## config.mk

```make
export PLATFORM = asap7
export DESIGN_NAME = iadder_spec_vl
export DESIGN_NICKNAME = d
export VERILOG_FILES = /design/src/rtl/iadder_spec_pkg.sv /design/src/rtl/iadder_spec_core.sv /design/src/rtl/iadder_spec_vl.sv
export SDC_FILE = /design/constraint.sdc
export NUM_CORES = 1
export LEC_CHECK = 0
export ABC_AREA = 1
export BUFFER_PORTS_ARGS = -buffer_cell BUFx2_ASAP7_75t_R
export CAP_MARGIN = 20
export CORE_MARGIN = 1
export CORE_UTILIZATION = 37
export CORNER = BC
export DETAILED_ROUTE_END_ITERATION = 6
export SLEW_MARGIN = 20
export SYNTH_ARGS = -nofsm -noshare
export SYNTH_HDL_FRONTEND = slang
export SYNTH_HIERARCHICAL = 1
export SYNTH_MINIMUM_KEEP_SIZE = 0
export SYNTH_SLANG_ARGS = --single-unit
```

## constraint.sdc

```tcl
# times in ps, capacitances in fF
create_clock -name clk -period 260 [get_ports clk]
set_input_delay 78 -clock clk [delete_from_list [all_inputs] [get_ports clk]]
set_output_delay 78 -clock clk [all_outputs]
set_load 0.5 [all_outputs]
```

## src/rtl/iadder_spec_pkg.sv

```systemverilog
// Shared constants and state encoding for the variable-latency segmented-carry adder.
// Derived constants describe the default 16-bit configuration.
package iadder_spec_pkg;

    localparam int unsigned DEF_WIDTH = 16;
    localparam int unsigned DEF_SEG   = 4;
    localparam int unsigned DEF_STEP  = 2;
    localparam int unsigned DEF_CHUNK = 4;
    localparam int unsigned DEF_CNTW  = 16;

    localparam int unsigned K      = (DEF_WIDTH - DEF_SEG) / DEF_STEP;
    localparam int unsigned NCHUNK = DEF_WIDTH / DEF_CHUNK;
    localparam int unsigned IDXW   = (NCHUNK > 1) ? $clog2(NCHUNK) : 1;

    typedef enum logic {
        IDLE    = 1'b0,
        CORRECT = 1'b1
    } state_e;

endpackage

```

## src/rtl/iadder_spec_core.sv

```systemverilog
// Combinational speculative adder: overlapping SEG-bit windows with carry-in 0,
// plus a conservative flag for every operand pair where speculation may be wrong.
module iadder_spec_core
    import iadder_spec_pkg::*;
#(
    parameter int unsigned WIDTH = DEF_WIDTH,
    parameter int unsigned SEG   = DEF_SEG,
    parameter int unsigned STEP  = DEF_STEP
) (
    input  logic [WIDTH-1:0] a,
    input  logic [WIDTH-1:0] b,
    output logic [WIDTH-1:0] sum,
    output logic             cout,
    output logic             err
);

    localparam int unsigned NWIN = (WIDTH - SEG) / STEP;

    logic [NWIN-1:0] win_err;

    assign sum[SEG-1:0] = a[SEG-1:0] + b[SEG-1:0];

    for (genvar k = 1; k <= NWIN; k++) begin : g_win
        localparam int unsigned B = k * STEP;
        logic [SEG:0] s;
        logic         unused_bits;

        assign s = {1'b0, a[B+SEG-1:B]} + {1'b0, b[B+SEG-1:B]};
        assign sum[B+SEG-1:B+SEG-STEP] = s[SEG-1:SEG-STEP];
        // A carry can only be missed if it propagates through the whole low part of the window.
        assign win_err[k-1] = &(a[B+SEG-STEP-1:B] ^ b[B+SEG-STEP-1:B]);
        assign unused_bits = ^{s[SEG], s[SEG-STEP-1:0]};

        if (k == NWIN) begin : g_cout
            assign cout = s[SEG];
        end
    end

    assign err = |win_err;

endmodule

```

## src/rtl/iadder_spec_vl.sv

```systemverilog
// Variable-latency approximate adder: one-cycle speculative result, or a serial
// chunk-by-chunk exact correction when exact mode is requested and an error is predicted.
module iadder_spec_vl
    import iadder_spec_pkg::*;
#(
    parameter int unsigned WIDTH = DEF_WIDTH,
    parameter int unsigned SEG   = DEF_SEG,
    parameter int unsigned STEP  = DEF_STEP,
    parameter int unsigned CHUNK = DEF_CHUNK,
    parameter int unsigned CNTW  = DEF_CNTW
) (
    input  logic             clk,
    input  logic             rst_n,
    input  logic             in_valid,
    output logic             in_ready,
    input  logic [WIDTH-1:0] in_a,
    input  logic [WIDTH-1:0] in_b,
    input  logic             in_mode,
    output logic             out_valid,
    input  logic             out_ready,
    output logic [WIDTH-1:0] out_sum,
    output logic             out_cout,
    output logic             out_err,
    output logic             out_exact,
    output logic [CNTW-1:0]  corr_cnt
);

    localparam int unsigned NCH = WIDTH / CHUNK;
    localparam int unsigned IW  = (NCH > 1) ? $clog2(NCH) : 1;

    state_e           state_q, state_d;
    logic [WIDTH-1:0] a_q, a_d, b_q, b_d, sum_q, sum_d;
    logic             valid_q, valid_d, cout_q, cout_d, err_q, err_d, exact_q, exact_d;
    logic             carry_q, carry_d;
    logic [IW-1:0]    idx_q, idx_d;
    logic [CNTW-1:0]  cnt_q, cnt_d;

    logic [WIDTH-1:0] apx_sum;
    logic             apx_cout, apx_err;
    logic [CHUNK:0]   csum;
    logic             accept;

    iadder_spec_core #(
        .WIDTH (WIDTH),
        .SEG   (SEG),
        .STEP  (STEP)
    ) u_core (
        .a    (in_a),
        .b    (in_b),
        .sum  (apx_sum),
        .cout (apx_cout),
        .err  (apx_err)
    );

    assign in_ready = (state_q == IDLE) && (!valid_q || out_ready);
    assign accept   = in_valid && in_ready;
    // Operand registers shift right each step, so the active chunk is always the low one.
    assign csum = {1'b0, a_q[CHUNK-1:0]} + {1'b0, b_q[CHUNK-1:0]} + {{CHUNK{1'b0}}, carry_q};

    always_comb begin
        state_d = state_q;
        a_d     = a_q;
        b_d     = b_q;
        sum_d   = sum_q;
        valid_d = valid_q;
        cout_d  = cout_q;
        err_d   = err_q;
        exact_d = exact_q;
        carry_d = carry_q;
        idx_d   = idx_q;
        cnt_d   = cnt_q;

        if (valid_q && out_ready) begin
            valid_d = 1'b0;
        end

        unique case (state_q)
            IDLE: begin
                if (accept) begin
                    if (!in_mode || !apx_err) begin
                        valid_d = 1'b1;
                        sum_d   = apx_sum;
                        cout_d  = apx_cout;
                        err_d   = apx_err;
                        exact_d = !apx_err;
                    end else begin
                        a_d     = in_a;
                        b_d     = in_b;
                        idx_d   = '0;
                        carry_d = 1'b0;
                        state_d = CORRECT;
                        if (cnt_q != '1) begin
                            cnt_d = cnt_q + 1'b1;
                        end
                    end
                end
            end
            CORRECT: begin
                a_d     = a_q >> CHUNK;
                b_d     = b_q >> CHUNK;
                sum_d   = {csum[CHUNK-1:0], sum_q[WIDTH-1:CHUNK]};
                carry_d = csum[CHUNK];
                idx_d   = idx_q + 1'b1;
                if (idx_q == IW'(NCH - 1)) begin
                    valid_d = 1'b1;
                    cout_d  = csum[CHUNK];
                    err_d   = 1'b1;
                    exact_d = 1'b1;
                    state_d = IDLE;
                end
            end
            default: state_d = IDLE;
        endcase
    end

    always_ff @(posedge clk or negedge rst_n) begin
        if (!rst_n) begin
            state_q <= IDLE;
            a_q     <= '0;
            b_q     <= '0;
            sum_q   <= '0;
            valid_q <= 1'b0;
            cout_q  <= 1'b0;
            err_q   <= 1'b0;
            exact_q <= 1'b0;
            carry_q <= 1'b0;
            idx_q   <= '0;
            cnt_q   <= '0;
        end else begin
            state_q <= state_d;
            a_q     <= a_d;
            b_q     <= b_d;
            sum_q   <= sum_d;
            valid_q <= valid_d;
            cout_q  <= cout_d;
            err_q   <= err_d;
            exact_q <= exact_d;
            carry_q <= carry_d;
            idx_q   <= idx_d;
            cnt_q   <= cnt_d;
        end
    end

    assign out_valid = valid_q;
    assign out_sum   = sum_q;
    assign out_cout  = cout_q;
    assign out_err   = err_q;
    assign out_exact = exact_q;
    assign corr_cnt  = cnt_q;

endmodule

```

Word-level counts from Yosys, hierarchy flattened
Index checks and enable logic that the tools add are counted.
Widths: inputs -> output; s select.
Cells by class
  multiplexer cells: 35
  $add $sub $neg: 11
  reductions and logical operators: 19
  bitwise operators: 8
  eq/ne operators: 6
Operators by type and width (number)
  $mux 16: 6
  $pmux 16 s2: 3
  $add 4x4->4: 6
  $mux 1: 17
  $add 16x1->16 const B: 1
  $ne 16x16->1 const B: 1
  $reduce_and 2->1: 8
  $pmux 1 s2: 6
  $xor 2x2->2: 6
  $add 4x4->5: 2
  $reduce_or 6->1: 1
  $add 5x1->5: 1
  $mux 2: 2
  $ne 2x1->1 const B: 2
  $ne 2x2->1 const B: 2
  $pmux 2 s2: 1
  $reduce_and 4->1: 1
  $logic_and 1x1->1: 3
  $logic_not 1->1: 3
  $reduce_and 3->1: 1
  $add 2x1->2 const B: 1
  $eq 2x2->1 const B: 1
  $logic_or 1x1->1: 2
  $not 1->1: 2
Word-level totals
  word-level logic and storage cells: 90
  register bits after elaboration: 72
  input bits: 37

Longest topological paths before layout
Gate-level depths: netlist of run 1.
  depth in word-level cells: 8
  depth in mapped cells: 11

By module
Netlist of run 1, hierarchy kept.
By module, submodules not included
  iadder_spec_vl: sequential area each 27.294 um2, area an instance 59.895 um2, times used 1, cells an instance 437
  iadder_spec_core: sequential area each 0.000 um2, area an instance 12.233 um2, times used 1, cells an instance 109

Worst setup path after synthesis of run 1
Ideal clock, no wire load.
  kind: input -> register
  start point: input in_b[12]
  end point: register cnt_q[1], in the netlist corr_cnt[1]
  required time: 245.3 ps
  path slack: -3.7 ps
  stages: 10
  data arrival time: 249.0 ps
  cell sequence: XNOR2x2 NOR2x1 NOR2x1 NAND3x1 AND2x2 NAND2x2 BUFx2 NOR2x1 OAI21x1 XOR2x2
Between the ends
  cells in the longest elaborated chain, start to end: 7
RTL lines
  from (decl): line iadder_spec_vl.sv:17  | input logic [WIDTH-1:0] in_b,
  $xor 2x2->2: line iadder_spec_core.sv:31  | assign win_err[k-1] = &(a[B+SEG-STEP-1:B] ^ b[B+SEG-STEP-1:B]);
  $reduce_and 2->1: line iadder_spec_core.sv:31
  $reduce_or 6->1: line iadder_spec_core.sv:39  | assign err = |win_err;
  named net apx_err: line iadder_spec_vl.sv:39  | logic apx_cout, apx_err;
  $logic_not 1->1: line iadder_spec_vl.sv:80  | if (!in_mode || !apx_err) begin
  $logic_or 1x1->1: line iadder_spec_vl.sv:80
  $not 1->1 (no line)
  $reduce_and 4->1 (no line)
  to (signal assigned): line iadder_spec_vl.sv:140  | cnt_q <= cnt_d;
  to (decl): line iadder_spec_vl.sv:36  | logic [CNTW-1:0] cnt_q, cnt_d;
The timed path passes the listed nets, and every way through them passes these cells.
A chain may end at the register's enable or synchronous reset.

Final worst setup path of run 1
  start point: register cnt_q[15], in the netlist corr_cnt[15]
  end point: output corr_cnt[15]
RTL lines
  to (decl): line iadder_spec_vl.sv:25  | output logic [CNTW-1:0] corr_cnt
No word-level cell between the ends.

==> out/metrics.cfg, run 1 <==
[setup_path]
cpPeakStageDelay_ps=66
crit_path_cell_trace=INVx1 -> BUFx2
path_class=reg2out
crit_slowest_cell=DFFASRHQNx1
crit_path_start_kind=flop
cp.arrival_ps=165
worst-path-max-fanout=6
end_kind=output pin
cp.required_ps=182

[global_route]
track_usage_pct=7.508
grt_pass1_vias=4889
grt-ovfl-total=0
grt_max_degree=63
grt_pass1_wl_um=2464

[logic_synthesis]
ys_ff_latch=72
yosysWarnings=33
synthCells=546
ys_types=37
syn_area_um2=72.13
ys_seq_area_share_pct=37.84
syn_area_per_cell_um2=0.1321

[cells_and_area]
drive_gt1_share_pct=28.71
final_nets=764
final_core_util_pct=45.62
layout_common_cells=81 x INVx1, 77 x AO21x1, 74 x NOR2x1, 74 x BUFx2
final_common_cell=INVx1
area_growth_pct=21.35
diodes=0

[sta]
rsz0062_at_grt=false
setup_viol=0
maxSlewViolCount=0
hold_viol_final=0
min_period_ps=243.4
fmax_ghz=4.108
fin_setup_tns_ps=0
setup_slack_ps=16.56
fin_crit_sh_pct=93.63
worst_pin_slew_ps=151.2
fin_skew_ps=4.961
slew_headroom_pct=52.76

[power_and_ir_drop]
power_uw=2323
p_leak_uw=0.04548
powerDensity_nw_per_um2=26540
vdd_drop_max_mv=7.664

[detailed_routing]
detail-route-antenna-nets=0
vias=5063
wl_m4_um=112
wl_m3_um=753
wl_um=1552
wl_per_cell_um=1.870
viasPerCell=6.100
detailedRoute.firstIterationViolations=81
dr.pass1.iters=3
wirelength_m2_um=638
drc=0

[floorplanning]
start_util_pct=37.60
dieWidth_um=15.96
die_h_um=15.96
io_pins=74
die_area_um2=254.8
fp.coreArea_um2=191.8
rows=51

[cts]
clkSinkCount=72
cts.clk_slew.worst_paths_ps=21
h-tree-depth=3
cts_hold_buf=0
numCtsBuffers=9
cts_setup_buffers=0
cts_tree=done
clkLatencyLatePin_ps=50
root_buffer=BUFx4
post_cts_resized=0
cts_buffer_depth=2

[placed_design]
io_buffers=73
dpl_worst_slack_ps=-21.05
routabilityCongestion=0.5640
hpwl_um=1227

[run]
cap_violations=0

[worst_hold_path]
hold_path_class=in2reg

[status]
status=finished, final reports clean

-- routing by layer --
layer	global-route usage [%]	part of all wire (%)	up-vias
M2	17.70	41	2827
M3	14.67	49	233
M1	-	-	1962
M6	0	0	0
M7	0	0	-
M4	1.951	7.2	41
M5	2.449	3.0	0
-- flip-flops by register name, summed over array words and instances (netlist names) --
| name | cells |
|---|---|
| a_q | 16 |
| b_q | 16 |
| corr_cnt | 16 |
| out_sum | 16 |
| idx_q | 2 |
| carry_q | 1 |
| out_cout | 1 |
| out_err | 1 |
| out_exact | 1 |
| out_valid | 1 |
| state_q | 1 |
-- cells by family after synthesis --
kind of cell	after synthesis	synth area share [%]
AOI/OAI and AO/OA	150	21.51
adders and majority gates	3	0.8490
DFF	72	37.84
buffers and inverters	110	8.025
other	1	0.06064
and+or+nand+nor	169	22.13
xor gates and xnor gates	41	9.582
-- final cells by class --
cell class              instances  area (um^2)
fillers                      1030        104.3
multi-input cells             363        39.00
flip-flops and latches         72        27.29
repair buffers                117        9.462
inverters                      89        4.068
tie cells                      72        3.149
well taps                     102        2.974
clock buffers                  11        1.225
clock inverters                 4       0.3499
-- report_power, final --
part	leakage (uW)	switching (uW)	internal, uW
combinational	0.0361	659	615
clock	0.00122	162	123
sequential	0.00815	146	618
total	0.0455	967	1360
-- Yosys cell counts --
cell type / number / area [um^2]
XOR2x2: 12 / 1.925
NOR3x1: 2 / 0.3208
XNOR2x1: 1 / 0.1750
NOR2x2: 5 / 0.7290
AOI21x1: 21 / 2.449
INVx2: 5 / 0.2916
AND2x2: 31 / 2.712
AOI22x1: 9 / 1.312
DFFASRHQNx1: 72 / 27.29
OA21x2: 8 / 0.8165
INVx4: 1 / 0.08748
OA211x2: 1 / 0.1166
AOI211x1: 1 / 0.1750
AND2x4: 1 / 0.1458
TIEHIx1: 1 / 0.04374
FAx1: 3 / 0.6124
AO21x1: 77 / 6.736
XOR2x1: 22 / 3.849
NAND3x2: 1 / 0.2916
NOR2x1: 74 / 6.474
AND4x1: 1 / 0.1021
OAI21x1: 24 / 2.799
NAND3x1: 3 / 0.4811
BUFx6f: 1 / 0.1458
AND3x1: 9 / 0.7873
OAI22x1: 1 / 0.1458
OR4x1: 1 / 0.1021
XNOR2x2: 6 / 0.9623
INVx1: 81 / 3.543
BUFx4f: 2 / 0.2333
AO221x1: 1 / 0.1458
AO32x1: 7 / 0.8165
NAND2x2: 4 / 0.5832
INVx3: 2 / 0.1458
BUFx3: 2 / 0.1750
NAND2x1: 37 / 3.237
BUFx2: 16 / 1.166
-- stage by stage --
step,hold slack [ps],cell area [um^2],std cells
2_1_floorplan,37.32,75.25,617
3_3_place_gp,38.65,85.95,815
3_5_place_dp,38.80,85.95,815
4_1_cts,35.18,87.52,830
5_1_grt,33.32,87.52,830
6_report,36.60,87.52,830
-- critical path: cells and delay by family (launching register included) --
kind / cells / cell delay (ps)
buffers and inverters: 2 / 51
flip-flops: 1 / 66
-- path summary, 6_finish.rpt --
path	startpoint	to	slack, ps	depth (start not counted)
min	out_ready	out_valid$_DFF_PN0_	37	2
min reg2reg	out_err$_DFFE_PN0P_	out_err$_DFFE_PN0P_	39	1
max in group asynchronous	rst_n	a_q[13]$_DFFE_PN0P_	159	2
max	corr_cnt[15]$_DFFE_PN0P_	corr_cnt[15]	17	2
max reg2reg	corr_cnt[0]$_DFFE_PN0P_	corr_cnt[0]$_DFFE_PN0P_	42	7
min in group asynchronous	rst_n	out_sum[0]$_DFFE_PN0P_	38	1
Power figures use the tool's default switching activity.
==> inputs of run 2 (changes only) <==
clock period = 280 ps   (was 260 ps; I/O delays follow)
==> run 2 against run 1 <==
  * Die area did not move
  * Combinational power fell by 7%
  * Clock skew fell by 1.8 ps
  * Critical path depth did not move
  * Via count rose by 0.83%
  * Flip-flop and latch count did not move
  * Worst hold slack improved by 2.8 ps
  * Routed wire length fell by 2.4%
  * Critical path type unchanged
  * Critical endpoint unchanged
==> out/metrics.cfg, run 2 (synthesis results as in run 1) <==
[status]
status=finished, final reports clean

[detailed_routing]
drc=0  ; unchanged
viasPerCell=6.180  ; +1.3%
vias=5105  ; +0.83%
detailedRoute.firstIterationViolations=126  ; +56%
dr.pass1.iters=4  ; +1
wl_um=1514  ; -2.4%
detail-route-antenna-nets=0  ; unchanged
wl_per_cell_um=1.833  ; -2.0%

[floorplanning]
start_util_pct=37.60  ; unchanged
dieWidth_um=15.96  ; unchanged
fp.coreArea_um2=191.8  ; unchanged
die_area_um2=254.8  ; unchanged
die_h_um=15.96  ; unchanged
io_pins=74  ; unchanged
rows=51  ; unchanged

[placed_design]
routabilityCongestion=0.5571  ; -1.2%
hpwl_um=1207  ; -1.6%
dpl_worst_slack_ps=-1.829  ; +19.22 ps
placed_cell_area_um2=85.63  ; -0.37%
io_buffers=73  ; unchanged

[cts]
cts_tree=done
cts_setup_buffers=0  ; unchanged
h-tree-depth=3  ; unchanged
root_buffer=BUFx4
numCtsBuffers=9  ; unchanged
cts_hold_buf=0  ; unchanged
post_cts_resized=0  ; unchanged
clkSinkCount=72  ; unchanged
clkLatencyLatePin_ps=47  ; -3 ps
cts.clk_slew.worst_paths_ps=17  ; -4 ps
cts_buffer_depth=2  ; unchanged

[power_and_ir_drop]
vdd_drop_max_mv=5.606  ; -27%
switching_share_pct=41.36  ; -0.25 points
combPwrFrac_pct=54.9  ; about the same
p_leak_uw=0.04550  ; about the same
pwr-share-seq_pct=33.0  ; about the same
powerDensity_nw_per_um2=24700  ; -6.9%
p_switching_uw=891.3  ; -7.8%
power.internal_uw=1264  ; -6.8%
clockPowerShare_pct=12.1  ; -0.2 points

[sta]
fin_worst_hold_slack_ps=39.42  ; +2.821 ps
fin_setup_tns_ps=0  ; unchanged
fmax_ghz=4.012
setup_slack_ps=30.75  ; +14.19 ps
hold_viol_final=0  ; unchanged
rsz0062_at_grt=false
fin_crit_sh_pct=89.02
slew_headroom_pct=70.33  ; +18 points
min_period_ps=249.3
fin_skew_ps=3.171  ; -1.790 ps
maxSlewViolCount=0  ; unchanged
worst_pin_slew_ps=94.95  ; -56.23 ps
setup_viol=0  ; unchanged

[run]
cap_violations=0  ; unchanged

[setup_path]
end_kind=output pin
path_class=reg2out
cp.required_ps=196  ; +14 ps
reg2regPathDepth=9  ; +2
cp.arrival_ps=165  ; about the same
worst-path-max-fanout=6  ; unchanged
crit_path_start_kind=flop

[cells_and_area]
design_area_um2=87.23  ; -0.33%
diodes=0  ; unchanged
area_growth_pct=20.94
final_common_cell=INVx1
final_core_util_pct=45.47  ; -0.15 points
layout_common_cells=81 x INVx1, 77 x AO21x1, 77 x BUFx2
n_fill_cell=1030  ; unchanged
drive_gt1_share_pct=28.31  ; -0.39 points
final_nets=759  ; -0.65%

[global_route]
grt_max_degree=46  ; -27%
grt_pass1_vias=4812  ; -1.6%
grt-ovfl-total=0  ; unchanged
track_usage_pct=7.431  ; -0.077 points
grt_pass1_wl_um=2446  ; -0.73%

[worst_hold_path]
hold_path_class=reg2reg
holdPathStages=1  ; -1

==> run 2: cell count changes in the layout (fill, tap and decap cells not counted) <==
| cell | delta |
|---|---|
| BUFx2 | +3 |
| BUFx3 | -7 |
| BUFx6f | +2 |
| INVx5 | -1 |
| INVx4 | -1 |
==> run 2: worst paths after layout <==
path | start | endpoint | slack (ps)
setup / recovery | corr_cnt[15]$_DFFE_PN0P_ | corr_cnt[15] | 31
hold / removal | out_err$_DFFE_PN0P_ | out_err$_DFFE_PN0P_ | 39
setup reg to reg | corr_cnt[0]$_DFFE_PN0P_ | corr_cnt[13]$_DFFE_PN0P_ | 66
hold reg to reg | out_err$_DFFE_PN0P_ | out_err$_DFFE_PN0P_ | 39
max in group asynchronous | rst_n | a_q[2]$_DFFE_PN0P_ | 172
min in group asynchronous | rst_n | corr_cnt[12]$_DFFE_PN0P_ | 48
==> run 2: area by class of cell <==
type | count | area (um^2) | area share, %
clock buffer | 14 | 1.443 | 1.655
clock inverter | 2 | 0.1604 | 0.1839
inverter | 89 | 4.068 | 4.663
multi-input combinational | 363 | 39.00 | 44.71
sequential | 72 | 27.29 | 31.29
tap | 102 | 2.974 | 3.410
tie | 72 | 3.149 | 3.610
timing repair buffer | 112 | 9.142 | 10.48
==> run 2: critical path, cell delays in order (launching register included) <==
cell and delay [ps]:
DFFASRHQNx1 65, INVx1 33, BUFx2 20
==> run 2: routing by layer <==
metal	wire length [um]	up-vias	part of all wire [%]	track usage [%]
M4	121	47	8.0	2.314
M2	641	2856	42	18.05
M7	0	-	0	0
M3	702	248	46	13.76
M1	-	1954	-	-
M6	0	0	0	0
M5	48	0	3.2	2.433
==> run 2: power groups by stage <==
| stage | Combinational (uW) | Sequential (uW) | Clock (uW) |
|---|---|---|---|
| after detailed placement | 1180 | 721 | 0 |
| after floorplan | 968 | 702 | 0 |
| after global routing | 1250 | 722 | 276 |
| final | 1180 | 711 | 261 |
| after CTS | 1190 | 711 | 266 |
| after global placement | 1180 | 718 | 0 |
==> run 2: stage by stage <==
step	power [uW]	std cells
floorplan	1670	617
detailed placement	1906	810
global route	2243	826
global placement	1894	810
CTS	2166	826
finish	2155	826
==> inputs of run 3 (changes only) <==
GPL_TIMING_DRIVEN = 0   (was not set)
==> run 3 against run 2 <==
  * Sequential share of layout area is 0.64 points higher
  * Clock skew is 0.30 ps higher
  * Design area is 2.0% lower
  * Non-clock buffer count is 16 lower
  * Clock power is 11% lower
  * Routed wire length is 6.9% higher
  * Die area stayed put
  * Cell count is 2.2% lower
  * Critical path type is now in2reg
  * Largest power group unchanged
==> out/metrics.cfg, run 3 (synthesis results as in run 1) <==
[placed_design]
io_buffers=73  ; unchanged
hpwl_um=1281  ; +6.2%
dpl.cell_count=794  ; -2.0%
routabilityCongestion=0.5836  ; +4.8%

[cells_and_area]
diodes=0  ; unchanged
final_common_cell=BUFx2
drive_gt1_share_pct=26.49  ; -1.8 points
final_cell_count_no_fill=808  ; -2.2%
area_growth_pct=18.52
final_nets=743  ; -2.1%
final_core_util_pct=44.56  ; -0.91 points
layout_common_cells=91 x BUFx2, 81 x INVx1, 77 x AO21x1

[cts]
root_buffer=BUFx4
clkLatencyLatePin_ps=48  ; about the same
cts.clk_slew.worst_paths_ps=17  ; about the same
cts_setup_buffers=0  ; unchanged
numCtsBuffers=9  ; unchanged
cts_tree=done
clkSinkCount=72  ; unchanged
cts_hold_buf=0  ; unchanged
post_cts_resized=0  ; unchanged
cts_buffer_depth=2  ; unchanged
h-tree-depth=3  ; unchanged

[setup_path]
cp.arrival_ps=300  ; +135 ps
crit_path_start_kind=input pin
reg2regPathDepth=8  ; -1
r2r_slack_ps=57  ; -9 ps
r2r_start=corr_cnt[0]$_DFFE_PN0P_
end_kind=flop
critPathBufInv=2  ; unchanged
crit_top_cell=NOR2x1
cp.required_ps=314  ; +118 ps
crit_path_cell_trace=BUFx2 -> XNOR2x2 -> NOR2x1 -> NOR2x1 -> NAND3x1 -> AND2x2 -> NAND2x2 -> BUFx2 -> NOR2x1 -> OAI21x1 -> XOR2x2
worst-path-max-fanout=10  ; +4
crit_slowest_cell=BUFx2
critPathTopFamily=simple AND/OR/NAND/NOR gates
cpPeakStageDelay_ps=34  ; -31 ps
reg2reg_to=corr_cnt[13]$_DFFE_PN0P_
path_class=in2reg

[detailed_routing]
vias=5213  ; +2.1%
dr.pass1.iters=4  ; unchanged
wl_per_cell_um=2.002  ; +9.2%
detailedRoute.firstIterationViolations=98  ; -22%
drc=0  ; unchanged
viasPerCell=6.452  ; +4.4%
wl_um=1618  ; +6.9%
detail-route-antenna-nets=0  ; unchanged

[floorplanning]
dieWidth_um=15.96  ; unchanged
start_util_pct=37.60  ; unchanged
rows=51  ; unchanged
die_h_um=15.96  ; unchanged
fp.coreArea_um2=191.8  ; unchanged
io_pins=74  ; unchanged
die_area_um2=254.8  ; unchanged

[sta]
setup_viol=0  ; unchanged
rsz0062_at_grt=false
min_period_ps=265.7  ; +16.48 ps
fin_setup_tns_ps=0  ; unchanged
maxSlewViolCount=0  ; unchanged
slew_headroom_pct=70.73  ; +0.40 points
fmax_ghz=3.763  ; -6.2%
hold_viol_final=0  ; unchanged
worst_pin_slew_ps=93.66  ; -1.289 ps
fin_worst_hold_slack_ps=39.30  ; -0.1187 ps
fin_crit_sh_pct=94.90  ; +5.9 points
fin_skew_ps=3.471  ; +0.2998 ps

[power_and_ir_drop]
p_leak_uw=0.04356  ; -4.3%
vdd_drop_max_mv=4.378  ; -22%
powerDensity_nw_per_um2=24970  ; +1.1%

[global_route]
grt_pass1_vias=4920  ; +2.2%
grt_pass1_wl_um=2590  ; +5.9%
track_usage_pct=7.936  ; +0.51 points
grt-ovfl-total=0  ; unchanged
grt_max_degree=30  ; -35%

[worst_hold_path]
holdPathStages=1  ; unchanged
hold_path_class=reg2reg
hold_end=out_err$_DFFE_PN0P_
worstHoldStart=out_err$_DFFE_PN0P_

[status]
status=finished, final reports clean

[run]
cap_violations=0  ; unchanged

[run 3: cell count changes in the layout (fill, tap and decap cells not counted), sizes merged]
| cell | delta |
|---|---|
| BUF | -19 |
| INV | +1 |
[run 3: layout make-up]
cell class | count | area [um^2]
tap | 102 | 2.974
inverter | 89 | 4.068
timing repair buffer | 75 | 5.963
multi-input combinational | 363 | 39.00
buffer | 21 | 1.720
clock inverter | 3 | 0.2479
tie | 72 | 3.149
clock buffer | 11 | 1.064
sequential | 72 | 27.29
fill | 1023 | 106.4
[run 3: worst max-delay path by stage]
| stage | from | to | slack, ps | cells past startpoint |
|---|---|---|---|---|
| 2_1_floorplan | in_b[12] | corr_cnt[1]$_DFFE_PN0P_ | 10 | 10 |
| 5_1_grt | in_a[3] | a_q[3]$_DFFE_PN0P_ | 10 | 11 |
| 3_5_place_dp | in_a[3] | corr_cnt[1]$_DFFE_PN0P_ | -34 | 11 |
| 4_1_cts | in_a[3] | corr_cnt[1]$_DFFE_PN0P_ | 16 | 11 |
| 3_3_place_gp | in_a[3] | corr_cnt[1]$_DFFE_PN0P_ | -33 | 11 |
| 6_report | in_a[3] | corr_cnt[1]$_DFFE_PN0P_ | 14 | 11 |
[run 3: through the flow]
stage               setup slack (ps)  power [uW]  area, um^2
floorplan                      10.34        1670       75.23
global placement              -32.94        1900       83.53
detailed placement            -33.72        1914       84.17
CTS                            16.43        2145       85.48
global route                   9.587        2225       85.48
finish                         14.27        2134       85.48
[run 3: power breakdown]
part           switching [uW]  total [uW]  internal, uW  leakage (uW)
Combinational             638        1200           559        0.0345
Sequential                132         706           574       0.00815
Clock                     140         232          92.1      0.000951
[run 3: metal layers]
layer / vias to the layer above / GRT usage, % / wire length [um]
M1: 1923 / - / -
M2: 2955 / 19.51 / 665
M3: 285 / 14.84 / 765
M4: 50 / 2.147 / 135
M5: 0 / 2.496 / 50
M6: 0 / 0 / 0
M7: - / 0 / 0
